File: config.mk
export PLATFORM = asap7
export DESIGN_NAME = rv32_decode_buffer
export DESIGN_NICKNAME = d
export VERILOG_FILES = /design/src/rtl/rv32_decode_buffer.sv
export SDC_FILE = /design/constraint.sdc
export NUM_CORES = 1
export LEC_CHECK = 0
export ABC_AREA = 1
export BUFFER_PORTS_ARGS = -buffer_cell BUFx2_ASAP7_75t_R
export CAP_MARGIN = 30
export CORE_MARGIN = 1.2
export CORE_UTILIZATION = 55
export CORNER = BC
export CTS_CLUSTER_DIAMETER = 5
export CTS_CLUSTER_SIZE = 25
export DETAILED_ROUTE_END_ITERATION = 10
export GPL_ROUTABILITY_DRIVEN = 0
export HOLD_SLACK_MARGIN = 15.0
export PLACE_DENSITY = 0.77
export RECOVER_POWER = 50
export SLEW_MARGIN = 40
export SYNTH_ARGS = -nofsm -noshare
export SYNTH_HDL_FRONTEND = slang
export SYNTH_SLANG_ARGS = --single-unit
File: constraint.sdc
# times in ps, capacitances in fF
create_clock -name clk -period 280 [get_ports clk]
set_input_delay 28 -clock clk [delete_from_list [all_inputs] [get_ports clk]]
set_output_delay 28 -clock clk [all_outputs]
set_load 1 [all_outputs]
File: src/rtl/rv32_decode_buffer.sv
// rtl/rv32_decode_buffer.sv - RV32 fetch realigner, predecoder and DEPTH-entry instruction queue
// Define RV32_DECODE_BUFFER_RVC_EN to build the 16/32-bit aligner and compressed detection.
module rv32_decode_buffer #(
  parameter int DEPTH    = 4,
  parameter int NUM_READ = 2
) (
  input  logic                clk,
  input  logic                rst,
  input  logic                fetch_valid,
  output logic                fetch_ready,
  input  logic [31:0]         fetch_data,
  input  logic [31:0]         fetch_pc,
  input  logic                flush,
  input  logic                flush_half,
  output logic                out_valid,
  input  logic                out_ready,
  output logic [31:0]         out_instr,
  output logic [31:0]         out_pc,
  output logic                out_compressed,
  output logic [3:0]          out_class,
  output logic [NUM_READ-1:0] out_use_rs,
  output logic [4:0]          out_rd,
  output logic                out_wb,
  output logic                out_invalid
);
  localparam int PW = $clog2(DEPTH);
  localparam int CW = PW + 1;

  localparam logic [3:0] CLS_LUI = 4'd0, CLS_AUIPC = 4'd1, CLS_JAL = 4'd2, CLS_JALR = 4'd3;
  localparam logic [3:0] CLS_BRANCH = 4'd4, CLS_OP_IMM = 4'd5, CLS_OP = 4'd6, CLS_STORE = 4'd7;
  localparam logic [3:0] CLS_LOAD = 4'd8, CLS_SYSTEM = 4'd9, CLS_CMP = 4'd10, CLS_INVALID = 4'd11;

  logic [31:0]    instr_q [DEPTH];
  logic [31:0]    pc_q    [DEPTH];
  logic [DEPTH-1:0] cmp_q;
  logic [PW-1:0]  wr_ptr_q, wr_ptr_d, rd_ptr_q, rd_ptr_d;
  logic [CW-1:0]  count_q, count_d;

  logic           accept, pop;
  logic [1:0]     n_push;
  logic [31:0]    p0_instr, p0_pc, p1_instr, p1_pc;
  logic           p0_cmp, p1_cmp;

  assign accept = fetch_valid && fetch_ready;
  assign pop    = out_valid && out_ready;

`ifdef RV32_DECODE_BUFFER_RVC_EN
  localparam int NEED = 2;

  logic        hold_valid_q, hold_valid_d, skip_q, skip_d;
  logic [15:0] hold_half_q, hold_half_d;
  logic [31:0] hold_pc_q, hold_pc_d;
  logic        lo_valid, lo_cmp, up_free, up_emit;
  logic [31:0] lo_instr, lo_pc;

  always_comb begin
    hold_valid_d = hold_valid_q;
    hold_half_d  = hold_half_q;
    hold_pc_d    = hold_pc_q;
    skip_d       = skip_q;
    lo_valid = 1'b0;
    lo_cmp   = 1'b0;
    lo_instr = 32'd0;
    lo_pc    = 32'd0;
    up_free  = 1'b0;
    up_emit  = 1'b0;
    n_push   = 2'd0;
    p0_instr = 32'd0;
    p0_pc    = 32'd0;
    p0_cmp   = 1'b0;
    p1_instr = 32'd0;
    p1_pc    = 32'd0;
    p1_cmp   = 1'b0;
    if (accept) begin
      skip_d  = 1'b0;
      up_free = 1'b1;
      if (hold_valid_q) begin
        lo_valid     = 1'b1;
        lo_instr     = {fetch_data[15:0], hold_half_q};
        lo_pc        = hold_pc_q;
        hold_valid_d = 1'b0;
      end else if (!skip_q) begin
        lo_valid = 1'b1;
        lo_pc    = fetch_pc;
        if (fetch_data[1:0] != 2'b11) begin
          lo_instr = {16'h0, fetch_data[15:0]};
          lo_cmp   = 1'b1;
        end else begin
          lo_instr = fetch_data;
          up_free  = 1'b0;
        end
      end
      if (up_free) begin
        if (fetch_data[17:16] != 2'b11) begin
          up_emit = 1'b1;
        end else begin
          hold_valid_d = 1'b1;
          hold_half_d  = fetch_data[31:16];
          hold_pc_d    = fetch_pc + 32'd2;
        end
      end
      // Lower address always occupies the first slot so queue order follows pc order.
      if (lo_valid) begin
        p0_instr = lo_instr;
        p0_pc    = lo_pc;
        p0_cmp   = lo_cmp;
        p1_instr = {16'h0, fetch_data[31:16]};
        p1_pc    = fetch_pc + 32'd2;
        p1_cmp   = 1'b1;
        n_push   = up_emit ? 2'd2 : 2'd1;
      end else if (up_emit) begin
        p0_instr = {16'h0, fetch_data[31:16]};
        p0_pc    = fetch_pc + 32'd2;
        p0_cmp   = 1'b1;
        n_push   = 2'd1;
      end
    end
    if (flush) begin
      hold_valid_d = 1'b0;
      skip_d       = flush_half;
    end
  end

  always_ff @(posedge clk) begin
    if (rst) begin
      hold_valid_q <= 1'b0;
      hold_half_q  <= 16'd0;
      hold_pc_q    <= 32'd0;
      skip_q       <= 1'b0;
    end else begin
      hold_valid_q <= hold_valid_d;
      hold_half_q  <= hold_half_d;
      hold_pc_q    <= hold_pc_d;
      skip_q       <= skip_d;
    end
  end
`else
  localparam int NEED = 1;

  logic unused_flush_half;
  assign unused_flush_half = flush_half;

  assign n_push   = accept ? 2'd1 : 2'd0;
  assign p0_instr = fetch_data;
  assign p0_pc    = fetch_pc;
  assign p0_cmp   = 1'b0;
  assign p1_instr = 32'd0;
  assign p1_pc    = 32'd0;
  assign p1_cmp   = 1'b0;
`endif

  // Credit comes only from the registered count; a pop in the same cycle does not open space.
  assign fetch_ready = !rst && (count_q <= CW'(DEPTH - NEED));

  always_comb begin
    wr_ptr_d = wr_ptr_q + PW'(n_push);
    rd_ptr_d = rd_ptr_q + PW'(pop);
    count_d  = count_q + CW'(n_push) - CW'(pop);
    if (flush) begin
      wr_ptr_d = '0;
      rd_ptr_d = '0;
      count_d  = '0;
    end
  end

  always_ff @(posedge clk) begin
    if (rst) begin
      wr_ptr_q <= '0;
      rd_ptr_q <= '0;
      count_q  <= '0;
    end else begin
      wr_ptr_q <= wr_ptr_d;
      rd_ptr_q <= rd_ptr_d;
      count_q  <= count_d;
    end
  end

  always_ff @(posedge clk) begin
    if (!rst && !flush) begin
      if (n_push != 2'd0) begin
        instr_q[wr_ptr_q] <= p0_instr;
        pc_q[wr_ptr_q]    <= p0_pc;
        cmp_q[wr_ptr_q]   <= p0_cmp;
      end
      if (n_push == 2'd2) begin
        instr_q[wr_ptr_q + PW'(1)] <= p1_instr;
        pc_q[wr_ptr_q + PW'(1)]    <= p1_pc;
        cmp_q[wr_ptr_q + PW'(1)]   <= p1_cmp;
      end
    end
  end

  logic [31:0] head_instr, head_pc;
  logic        head_cmp, head_wb;
  logic [3:0]  head_class;
  logic [1:0]  head_use;

  assign head_instr = instr_q[rd_ptr_q];
  assign head_pc    = pc_q[rd_ptr_q];
  assign head_cmp   = cmp_q[rd_ptr_q];

  always_comb begin
    head_class = CLS_INVALID;
    head_use   = 2'b00;
    head_wb    = 1'b0;
    if (head_cmp) begin
      head_class = CLS_CMP;
    end else begin
      case (head_instr[6:0])
        7'b0110111: begin head_class = CLS_LUI;    head_wb = 1'b1; end
        7'b0010111: begin head_class = CLS_AUIPC;  head_wb = 1'b1; end
        7'b1101111: begin head_class = CLS_JAL;    head_wb = 1'b1; end
        7'b1100111: begin head_class = CLS_JALR;   head_wb = 1'b1; head_use = 2'b01; end
        7'b1100011: begin head_class = CLS_BRANCH; head_use = 2'b11; end
        7'b0010011: begin head_class = CLS_OP_IMM; head_wb = 1'b1; head_use = 2'b01; end
        7'b0110011: begin head_class = CLS_OP;     head_wb = 1'b1; head_use = 2'b11; end
        7'b0100011: begin head_class = CLS_STORE;  head_use = 2'b11; end
        7'b0000011: begin head_class = CLS_LOAD;   head_wb = 1'b1; head_use = 2'b01; end
        7'b1110011: begin head_class = CLS_SYSTEM; head_wb = 1'b1; head_use = 2'b01; end
        default:    head_class = CLS_INVALID;
      endcase
    end
  end

  assign out_valid      = !rst && (count_q != '0);
  assign out_instr      = out_valid ? head_instr : 32'd0;
  assign out_pc         = out_valid ? head_pc : 32'd0;
  assign out_compressed = out_valid && head_cmp;
  assign out_class      = out_valid ? head_class : 4'd0;
  assign out_use_rs     = out_valid ? NUM_READ'(head_use) : '0;
  assign out_rd         = out_valid ? head_instr[11:7] : 5'd0;
  assign out_wb         = out_valid && head_wb && (head_instr[11:7] != 5'd0);
  assign out_invalid    = out_valid && ((head_class == CLS_INVALID) || (head_class == CLS_CMP));
endmodule

== Yosys cells after proc, flatten, opt, wreduce, memory -nomap -nowiden ==
Memories as Yosys holds them, arrays and structs flattened. A register that Yosys moved wholly into a read port is not among the register bits.
Index checks and enable logic that the tools add are counted.
Word-level totals
  flip-flop bits (word level): 11
  memory bits (writable): 256
  bits of input ports: 70
  output and inout bits: 80
  logic and storage cells: 92
  memories: 2
Operators by class
  add/sub/neg operators: 5
  magnitude comparators: 6
  equality and inequality tests: 13
  mux-type cells: 35
  bitwise operators: 4
  reductions and logical operators: 23
Memory list
  instr_q: depth 4, width 32, read ports 1, clocked after Yosys merged registers in 1, wr ports 1, RTL line 33  | logic [31:0] instr_q [DEPTH];
  pc_q: depth 4, width 32, read ports 1, clocked after Yosys merged registers in 1, wr ports 1, RTL line 34  | logic [31:0] pc_q [DEPTH];
Operators with widths (count)
  $mux 32: 4
  $reduce_or 32->1: 2
  $pmux 4 s10: 1
  $eq 7x7->1 const B: 4
  $eq 7x6->1 const B: 3
  $mux 4: 5
  $eq 7x5->1 const B: 2
  $mux 1: 14
  $mux 2: 6
  $logic_and 1x1->1: 11
  $lt 2x3->1 const B: 3
  $and 4x4->4: 2
  $eq 4x4->1 const B: 2
  $not 4->4: 2
  $reduce_or 8->1: 1
  $eq 7x2->1 const B: 1
  $mux 5: 1
  $reduce_bool 5->1: 1
  $add 2x1->2: 2
  $demux 1 s2: 2
  $ge 2x1->1 const B: 2
  $pmux 2 s2: 1
  $reduce_or 4->1: 1
  $add 3x1->3: 1
  other kinds (11): 12

== Longest topological paths before layout ==
Gate-level depths: netlist (run 1).
  depth after elaboration: 10
  depth in mapped cells: 13
  depth with buffers taken out: 11

== Least setup slack after synthesis (run 1) ==
OpenSTA, ideal clock, no wires.
  kind: register -> output
  start: register rd_ptr_q[1]
  end: output out_invalid
  data arrival time: 212.8 ps
  slack: 39.2 ps
  cell stages (with the launch flop): 13
  path through: DFFHQNx1 -> INVx2 -> BUFx6f -> OAI21x1 -> NOR2x2 -> NOR2x2 -> NAND2x2 -> NOR2x2 -> NAND2x1 -> OAI21x1 -> OAI21x1 -> NAND2x2 -> NOR2x1
Between the ends
  word-level cells in the longest chain between the ends: 6
Ends and longest elaborated chain
  from (decl): RTL line 36  | logic [PW-1:0] wr_ptr_q, wr_ptr_d, rd_ptr_q, rd_ptr_d;
  from (signal assigned): RTL line 173  | rd_ptr_q <= rd_ptr_d;
  $bmux 1 s2 (*): RTL line 200  | assign head_cmp = cmp_q[rd_ptr_q];
  $mux 1 (implied by the code) (*): RTL line 200
  $mux 4 (*): RTL line 206  | if (head_cmp) begin
  $eq 4x4->1: RTL line 233  | assign out_invalid = out_valid && ((head_class == CLS_INVALID) || (head_class == CLS_CMP));
  $logic_or 1x1->1 (*): RTL line 233
  $logic_and 1x1->1 (*): RTL line 233
  to (decl): RTL line 24  | output logic out_invalid
Mark *: on every way between the ends. The rest lies on a longest branch, timed or not. The select of a mux whose other input is x is not followed.

== Final worst setup path (run 1) ==
  start: register rd_ptr_q[1]
  end: output out_class[1]
Between the ends
  word-level cells in the longest chain between the ends: 4
Ends and longest elaborated chain
  $bmux 1 s2: RTL line 200
  $mux 1 (implied by the code): RTL line 200
  $mux 4: RTL line 206
  $mux 4: RTL line 229  | assign out_class = out_valid ? head_class : 4'd0;
  to (decl): RTL line 20  | output logic [3:0] out_class,
Every way passes these cells. The select of a mux whose other input is x is not followed.

==> run summary, run 1 <==
The final sum of negative setup slack was -1440 ps. Across the run, the number of max-cap violations was 0. The worst-path maximum fanout is 5, and the number of rows created at floorplan is 65. The synthesized area per cell was 0.129 sq um; the clock group share of total power was 0.383. The first-pass GRT wire length was 6020 um. Setup repair after global routing could not meet its margin everywhere. Worst hold path class: in -> reg. By area the synthesized netlist is led by DFFHQNx1 45%, AO21x1 25%, NOR2x1 16%.

The clock slew seen by the registers of the worst setup and hold paths works out to 12 ps. The final cycle utilization of the critical path is 1.17, and the number of buffers on the longest clock path is 3. The largest total area in the synthesized netlist belongs to DFFHQNx1.

For the worst setup path, the data arrival time is 301 ps. The filler cell count is 1417. The H-tree depth reported by CTS is 2, and the proportion of power drawn by combinational gates is 0.182. The type of the setup path with the least slack is reg -> out.

The nature of the critical path endpoint was an output port. The total routing resource utilization after global routing was 0.110. The run gives 12662 as the via count of the first global-routing pass.

Synthesis produced a netlist with a net count of 1419. 150 I/O pins were placed. The logs give 4 for the length of the first detailed-routing pass in iterations and 1.03 mW for the switching power total. The starting utilization of the core area is 0.561. The data required time at the worst endpoint was 252 ps; the quantity of I/O buffers inserted on ports was 148.

The via-per-instance ratio was 6.90; the total power per unit cell area was 19100 mW/mm^2. The M2 track demand over resource in global routing came out at 0.252. For the count of endpoints failing hold in the final timing report, the log shows 0. The tools report the number of antenna diodes as 0. Setup violations remaining at the end of the flow were counted as 82. The checks that failed: negative setup slack. For the fraction of M4 tracks used by global routing, the log shows 0.0244. The delay of the slowest cell on the worst path is 58 ps, and the net switching share of the total power is 0.239. The final critical delay including setup and external delays is 329 ps. The clock network latency to the later pin of the worst-skew pair is 69 ps, and the vertical die dimension is 20.2 um.

After global routing, the most crowded layer is M2. Wires add up to 3890 um. Summing all multi-input logic gate instances after layout gives 87.5 sq um. The relative contribution of sequential cells to total power is 0.435.

Walking the worst path, the cells encountered are BUFx4 > OAI21x1 > OAI22x1 > NAND2x1 > NOR2x2 > NAND2x1 > OAI21x1 > INVx2 > AOI21x1 > NOR2x1 > BUFx3. Leading cell type in the layout, fill and taps excluded: AO21x1. The logs give 0.533 for the worst slew margin relative to its limit and 4.32 mW for the power after layout. TritonCTS built the clock tree.

In this run the register-to-register setup slack is -11 ps. For the post-synthesis sequential area ratio, the log shows 0.447. The fraction of layout instances using a drive strength above 1 was 0.359; the overall die width was 20.2 um. The core region is 311 sq um. The share of Yosys cell area claimed by the top area cell type is 0.447. For the pin with the worst max-slew slack, the measured transition is 150 ps. VDD sags by at most 0.00599 V. The minimum setup slack in the final design was -48.5 ps. The global route total overflow came out at 0.

The library cells used most frequently in the layout, excluding fill and tap cells, are 493 x AO21x1, 435 x BUFx2, 305 x NOR2x1. After legalization and detailed placement, the total HPWL measured 2090 um. The area growth from synthesis to layout was 30.1%. After the first detailed-routing iteration, the DRC count stood at 186.

On the final layout, the worst hold slack is 17.0 ps. For the final count of pins violating max slew, the log shows 0. On the critical path, the stage with the largest delay is an instance of DFFHQNx2. The die covers 408 sq um.

The maximum number of pins on one net before global-route repair is 65. The logs give 1 for the count of synthesis-stage warnings from yosys and 1891 for the layout net count. The flow ran to the end, but the final reports show violations. The register bit count reported by yosys works out to 267. Dividing the detail-routed wire length by the instance count gives 1.97 um. Root buffer cell: BUFx4.

The global routing usage on M3 was 0.228. The tree built by TritonCTS fans out to 267 sinks. Fmax: 3040 MHz.

Synthesis produced 1348 cells. The logs give 0 for the remaining routing DRC violations and 77.9 sq um for the sequential cell area. The routed layout has 13630 vias.

The clock arrives with 4.14 ps of skew. In this run the remaining antenna-violating nets after routing total 0. The logs give 174 sq um for the area of the mapped netlist and 149 nW for the static leakage. The startpoint type of the worst setup path is a flip-flop. After synthesis, the netlist uses 25 different library cells.

Counting the buffers created by CTS gives 34. Cell-internal power: 3.29 mW.
## sequential cells by signal, indices dropped and copies added, names as in the netlist
name / flops
cmp_q: 4
rd_ptr_q: 2
pc_q: 128
wr_ptr_q: 2
instr_q: 128
count_q: 3
## worst paths after layout
path | start | endpoint | cells past startpoint
max | rd_ptr_q[1] | out_class[1] | 11
min | flush | count_q[0] | 5
max reg2reg | count_q[2] | instr_q[0][23] | 8
min reg2reg | cmp_q[0] | cmp_q[0] | 1
## power by group through the flow
stage	Clock (mW)	Sequential [mW]	Combinational [mW]
finish	1.66	1.88	0.787
global placement	0	1.92	0.621
CTS	1.66	1.88	0.762
floorplan	0	1.91	0.540
detailed placement	0	1.92	0.626
global route	1.71	1.89	0.821
## Yosys cell counts
master,n
AOI21x1,58
FAx1,1
BUFx12f,1
NAND3x2,1
BUFx2,105
NAND2x2,6
NOR2x2,7
BUFx6f,3
INVx1,13
OA21x2,3
BUFx3,3
OAI21x1,17
INVx5,1
XOR2x2,2
DFFHQNx1,267
AO21x1,494
OR2x2,1
AND2x2,13
NOR2x1,309
AND2x4,1
INVx2,5
AND3x1,13
OAI22x1,4
OA211x2,2
NAND2x1,18
## cell families after synthesis
group                      synth area share
DFF                                   0.447
adders and majority gates           0.00117
AOI/OAI and AO/OA                     0.304
and+or+nand+nor                       0.191
buffers and inverters                0.0549
xor gates and xnor gates            0.00184
## repair_timing
item,in CTS,in global routing
cloned,5,4
hold buffers,327,3
hold endpoints to repair,263,4
gates resized for setup,56,59
setup buffers,9,13
setup endpoints to repair,71,71
pin swaps,10,47
## critical path: cells and delay by family, from the launching register on
family	cells	cell delay, ps
buffers and inverters	3	57
and+or+nand+nor	4	49
AOI/OAI and AO/OA	4	64
DFF	1	58
## stage by stage
step / instance area (sq um) / util / setup slack [ps] / cells
3_3_place_gp: 185 / 0.596 / 17.8 / 1555
5_1_grt: 227 / 0.730 / -62.3 / 1975
2_1_floorplan: 174 / - / 39.2 / 1348
6_report: 227 / 0.730 / -48.5 / 1975
4_1_cts: 224 / 0.720 / -46.9 / 1956
3_5_place_dp: 185 / 0.596 / 16.6 / 1555
## final cells by class
| cell class | count | share of cell area |
|---|---|---|
| Multi-Input combinational cell | 950 | 0.386 |
| Sequential cell | 267 | 0.343 |
| Timing Repair Buffer | 545 | 0.196 |
| Clock buffer | 55 | 0.0486 |
| Tap cell | 130 | 0.0167 |
| Inverter | 19 | 0.00463 |
| Clock inverter | 6 | 0.00341 |
| Timing Repair inverter | 3 | 0.00135 |
## layer usage
layer | share of wire | wire length, um | vias to the layer above
M1 | - | - | 5475
M2 | 0.37 | 1450 | 7186
M3 | 0.48 | 1880 | 832
M4 | 0.11 | 415 | 137
M5 | 0.034 | 133 | 0
M6 | 0 | 0 | 0
M7 | 0 | 0 | -
Note: power is estimated with default switching activity, not from simulation.
==> inputs of run 2 (changes only) <==
- CORE_MARGIN: 1.2 -> default
- CORE_UTILIZATION: 55 -> 30
- PLACE_DENSITY: 0.77 -> default
==> run summary, run 2 (synthesis gave the netlist of run 1 again) <==
The root buffer cell is BUFx8. The worst setup path is captured at an output port. Static leakage: 163 nW (+9.0%). Type of the setup path with the least slack: reg -> out. For this design, the slowest cell found on the critical path is DFFHQNx3. The logs give 135 (+65%) for the count of endpoints failing setup in the final report and 13124 (+3.6%) for the via count of the first global-routing pass. The flow ran to the end, but the final reports show violations. The worst setup slack after placement was 11.8 ps (-4.77 ps); the fraction of layout instances using a drive strength above 1 was 0.375 (+0.0158). Global route total overflow: 0 (unchanged). The max-cap check violation count was 0 (unchanged). The vertical die dimension was 26.1 um (+29%). The sequential cell area is 77.9 sq um (about the same).

The filler cell count was 2670 (+88%); the area growth from synthesis to layout was 37.7%. The H-tree depth reported by CTS came out at 2 (unchanged). The tools report the power after layout as 5.33 mW (+23%). Traced cell by cell, the critical path runs through BUFx6f > BUFx6f > INVx8 > NOR2x2 > OAI22x1 > NAND2x1 > NOR2x2 > NAND2x1 > OAI21x1 > INVx2 > AND2x2 > AOI21x1 > BUFx3. The total power per unit cell area came out at 22200 mW/mm^2 (+17%).

The core box area was 571 sq um (+84%); the quantity of I/O buffers inserted on ports was 148 (unchanged). The checks that failed: negative setup slack. The logs give 44 (+29%) for the CTS buffer count and 6.76 ps (+2.61 ps) for the worst-case clock skew.

The cell family contributing the most delay on the critical path is simple AND/OR/NAND/NOR gates. The clock slew seen by the registers of the worst setup and hold paths is 8 ps (-4 ps), and the cell area after layout is 240 sq um (+5.8%). The run gives 227 (+22%) as the number of DRC markers in iteration 0. In this run the worst hold path is classified as in -> reg. Starting utilization of the core area: 0.305 (-0.256). For the maximum number of pins on one net before global-route repair, the log shows 51 (-22%). The run gives 0 (unchanged) as the count of endpoints failing hold in the final timing report. The number of antenna diodes was 0 (unchanged); the via-per-instance ratio was 6.56 (-4.9%). The minimum setup slack in the final design was -57.8 ps (-9.21 ps).

Clock network latency to the later pin of the worst-skew pair: 71 ps (+3 ps). The data required time at the worst endpoint was 252 ps (about the same); the final critical delay including setup and external delays was 338 ps (+9.21 ps). Placement-stage cell area: 188 sq um (+1.2%).

The total number of vias is 13561 (-0.51%). The delay of the slowest cell on the worst path is 57 ps (about the same), and the overall die width is 26.1 um (+29%). The tools report the number of rows created at floorplan as 88 (+35%). TritonCTS built the clock tree. The detailed-route wire length was 4290 um (+10%).

The critical path buffer and inverter count was 5 (+2); the average wire per standard cell was 2.07 um (+5.5%). For the count of boundary I/O pins, the log shows 150 (unchanged). The worst setup path is launched from a flip-flop.

For the length of the first detailed-routing pass in iterations, the log shows 4 (unchanged). The detailed-placement wirelength estimate was 2480 um (+19%). The post-route core utilization was 0.420 (-0.309); the slew at the pin closest to its max-slew limit was 204 ps (+54.7 ps). Leaving out fill and tap cells, the most frequent cells in the layout are 493 x AO21x1, 453 x BUFx2, 303 x NOR2x1. For the CTS sink count, the log shows 267 (unchanged). The tools report the first-pass GRT wire length as 6510 um (+8.2%). The floorplan die area is 682 sq um (+67%). The largest registers in the layout are instr_q (128), pc_q (128), cmp_q (4).

The tools report the total routing resource utilization after global routing as 0.0736 (-0.0361). The logs give 0.00591 V (-1.3%) for the peak supply drop and 1925 (+1.8%) for the layout net count. The leading cell type in the layout, fill and taps excluded was AO21x1. Final count of pins violating max slew: 0 (unchanged).

The logs give 87.3 sq um (-0.18%) for the area used by multi-input combinational logic and 310 ps (+9 ps) for the data arrival time at the worst-slack endpoint. The logs give 0 (unchanged) for the count of nets left with antenna violations after detail routing and 2960 MHz (-2.7%) for the fmax. The worst hold margin was 19.7 ps (+2.64 ps). The tools report the worst-case register-to-register setup slack as -18 ps (-8 ps).

Final cycle utilization of the critical path: 1.21 (+0.0329). Remaining routing DRC violations: 0 (unchanged). Setup repair after global routing could not meet its margin everywhere. The run gives 0.362 (-0.171) as the worst slew margin relative to its limit. The worst-path maximum fanout is 6 (+1). The number of buffers on the longest clock path is 3 (unchanged).
run 2: cell count changes in the layout (fill, tap and decap cells not counted), moves of 5 or more:
cell,change
BUFx8,-27
INVx3,+6
BUFx16f,+41
BUFx3,-5
BUFx2,+18
BUFx6f,+5
run 2: where the power goes:
part / total [mW] / switching, mW / internal [mW]
sequential: 1.89 / 0.138 / 1.75
clock: 2.64 / 0.865 / 1.78
combinational: 0.801 / 0.314 / 0.487
total: 5.33 / 1.32 / 4.02
run 2: routing by layer:
layer  wire length [um]  track usage  vias to the layer above
M2                 1730        0.164                     7306
M5                  121       0.0166                        0
M1                    -            -                     5554
M7                    0            0                        -
M3                 2130        0.156                      564
M6                    0            0                        0
M4                  300       0.0190                      137
run 2: worst paths after layout:
kind | start | to | depth (start not counted)
max | rd_ptr_q[0] | out_wb | 13
min | out_ready | count_q[0] | 6
max reg2reg | count_q[2] | instr_q[0][17] | 8
min reg2reg | cmp_q[1] | cmp_q[1] | 1
run 2: metrics by stage:
| step | instances | setup TNS, ps |
|---|---|---|
| global route | 2066 | -4008 |
| global placement | 1606 | 0 |
| floorplan | 1348 | 0 |
| CTS | 2037 | -1548 |
| detailed placement | 1606 | 0 |
| finish | 2066 | -2470 |
run 2: what timing repair did:
action                                 in CTS  in global routing
cloned                                      5                 12
setup buffers                              10                 19
setup endpoints to repair                  71                 72
endpoints found under the hold margin     263                  0
gates resized for setup                    44                 79
pin swaps                                  55                 57
hold buffers                              334                  0
run 2: cell type report:
| cell class | count | area share |
|---|---|---|
| clock buffer | 59 | 0.0708 |
| clock inverter | 23 | 0.0154 |
| inverter | 19 | 0.00431 |
| multi-input combinational | 950 | 0.364 |
| sequential | 267 | 0.324 |
| tap | 176 | 0.0214 |
| timing repair buffer | 570 | 0.199 |
| timing repair inverter | 2 | 0.000972 |
run 2: worst reg2reg max path: stages, from the launching register on:
cell and delay, ps:
DFFHQNx1 42, INVx1 14, NOR2x1 16, AND3x1 26, AND3x1 99, BUFx6f 47, NOR2x1 16, AO21x1 16
BUFx2 13
==> inputs of run 3 (changes only) <==
- SKIP_CTS_REPAIR_TIMING: default -> 1
==> run summary, run 3 (synthesis gave the netlist of run 1 again) <==
The run finished, with violations left. The final reports fail on negative setup slack. The worst hold margin was 17.6 ps (-2.09 ps); the final sum of negative setup slack was -2907 ps (-437 ps). The global route total overflow is 0 (unchanged).

The run gives 124 (-8.1%) as the count of endpoints failing setup in the final report. Leaving out fill and tap cells, the most frequent cell in the layout is AO21x1. Vertical die dimension: 26.1 um (unchanged). The run gives 0 (unchanged) as the number of antenna diodes. The tools report the switching power total as 1.31 mW (-0.58%). The tools report the via count of the first global-routing pass as 11337 (-14%).

The CTS buffer count was 44 (unchanged); the worst slew margin relative to its limit was 0.350 (-0.0117). The count of nets left with antenna violations after detail routing is 0 (unchanged), and the count of boundary I/O pins is 150 (unchanged). The run gives 13398 (-1.2%) as the total number of vias. By startpoint and endpoint, the worst setup path is classified as reg -> out. Root buffer cell: BUFx8. The tools report the static leakage as 151 nW (-7.5%). The quantity of I/O buffers inserted on ports is 148 (unchanged). TritonCTS built the clock tree. Fmax: 2960 MHz (-0.18%).

The cell count after placement is 1606 (unchanged). The max-cap check violation count came out at 0 (unchanged). The post-route core utilization is 0.409 (-0.0112), and the peak supply drop is 0.00579 V (-2.0%). The logs give 4.00 mW (-0.46%) for the cell-internal power and 2480 um (unchanged) for the detailed-placement wirelength estimate. The tools report the nature of the critical path endpoint as an output port.

The floorplan die area is 682 sq um (unchanged). The total routing resource utilization after global routing was 0.0670 (-0.00664); the clock slew seen by the registers of the worst setup and hold paths was 9 ps (about the same). The detailed-route wire length is 4100 um (-4.5%). The length of the first detailed-routing pass in iterations is 4 (unchanged), and the core box area is 571 sq um (unchanged).

The tools report the layout net count as 1892 (-1.7%). Final critical delay including setup and external delays: 338 ps (+0.620 ps). The area growth from synthesis to layout is 34.0%. The placement-stage cell area came out at 188 sq um (unchanged). The logs give 252 ps (about the same) for the data required time at the worst endpoint and 267 (unchanged) for the CTS sink count. In this run the worst hold path is classified as in -> reg. Average wire per standard cell: 2.01 um (-2.9%). The tools report the count of endpoints failing hold in the final timing report as 0 (unchanged).

After global routing, the most crowded layer is M2. The total power per unit cell area works out to 22700 mW/mm^2 (+2.2%). The minimum setup slack in the final design was -58.4 ps (-0.620 ps); the via-per-instance ratio was 6.59 (+0.40%). The H-tree depth reported by CTS came out at 2 (unchanged). The run gives 2033 (-1.6%) as the non-filler instance count after layout.

The run gives 55 (+7.8%) as the maximum number of pins on one net before global-route repair. Setup repair after global routing could not meet its margin everywhere. Power after layout: 5.31 mW (-0.49%). The logs give 88 (unchanged) for the number of rows created at floorplan and 0.356 (+0.002) for the relative contribution of sequential cells to total power. The logs give 0.498 (+0.003) for the clock group share of total power and 0.146 (-0.004) for the proportion of power drawn by combinational gates. For the clock network latency to the later pin of the worst-skew pair, the log shows 73 ps (about the same). The overall die width is 26.1 um (unchanged). The worst setup path is launched from a flip-flop. The delay of the slowest cell on the worst path was 50 ps (-7 ps); the first-pass GRT wire length was 5850 um (-10%).

The run gives 0.155 (-0.00989) as the M2 track demand over resource in global routing. The slew at the pin closest to its max-slew limit is 208 ps (+3.74 ps). The net switching share of the total power is 0.247 (about the same).

Traced cell by cell, the critical path runs through BUFx6f > INVx6 > NOR2x2 > NOR2x1 > NOR2x1 > NAND2x2 > NOR2x2 > NAND2x1 > OAI21x1 > INVx2 > AND2x2 > AOI21x1 > BUFx3. In the final layout, the registers with the most flip-flops are instr_q (128), pc_q (128), cmp_q (4). The worst-case clock skew is 7.47 ps (+0.717 ps). The final count of pins violating max slew was 0 (unchanged); the number of buffers on the longest clock path was 3 (unchanged). Data arrival time at the worst-slack endpoint: 310 ps (about the same). The global routing usage on M3 is 0.132 (-0.0240), and the fraction of M4 tracks used by global routing is 0.0217 (+0.00268). The cell area after layout was 234 sq um (-2.7%); the worst-path maximum fanout was 6 (unchanged). The tools report the number of DRC markers in iteration 0 as 236 (+4.0%).

The final cycle utilization of the critical path works out to 1.21 (+0.00222). The worst-case register-to-register setup slack is -19 ps (about the same). Remaining routing DRC violations: 0 (unchanged). The logs give 11.8 ps (unchanged) for the worst setup slack after placement and 0.305 (unchanged) for the starting utilization of the core area. In the layout the commonest cells are 493 x AO21x1, 486 x BUFx2, 304 x NOR2x1. The slowest stage of the critical path is the DFFHQNx3 cell.

Fraction of layout instances using a drive strength above 1: 0.362 (-0.0122).
## run 3: cell types whose count changed in the layout (fill, tap and decap cells not counted), sizes merged
cell and change:
BUF -33
## run 3: critical path: cells and delay by family, from the launching register on
family | cells | cell delay [ps]
DFF | 1 | 50
AOI/OAI and AO/OA | 2 | 20
and+or+nand+nor | 7 | 103
buffers and inverters | 4 | 59
## run 3: power groups by stage
stage / logic (mW) / clock network (mW) / registers [mW]
floorplan: 0.540 / 0 / 1.91
global placement: 0.622 / 0 / 1.92
detailed placement: 0.627 / 0 / 1.92
CTS: 0.630 / 2.67 / 1.89
global route: 0.814 / 2.72 / 1.90
finish: 0.777 / 2.64 / 1.89
## run 3: final timing paths
| path | start | end | cells after the start |
|---|---|---|---|
| setup reg to reg | count_q[2] | instr_q[0][15] | 8 |
| hold reg to reg | cmp_q[0] | cmp_q[0] | 1 |
| setup / recovery | rd_ptr_q[0] | out_wb | 13 |
| hold / removal | rst | wr_ptr_q[1] | 6 |
## run 3: final cells by class
type / instances / area (sq um)
Tap cell: 176 / 5.13
Timing Repair inverter: 2 / 0.204
Multi-Input combinational cell: 950 / 87.2
Inverter: 19 / 1.02
Timing Repair Buffer: 537 / 41.5
Clock inverter: 23 / 3.70
Sequential cell: 267 / 77.9
Clock buffer: 59 / 17.0
Fill cell: 2678 / 337
## run 3: layer usage
metal	routed length (um)	share of wire
M2	1670	0.41
M3	2010	0.49
M4	276	0.067
M5	142	0.035
M6	0	0
M7	0	0
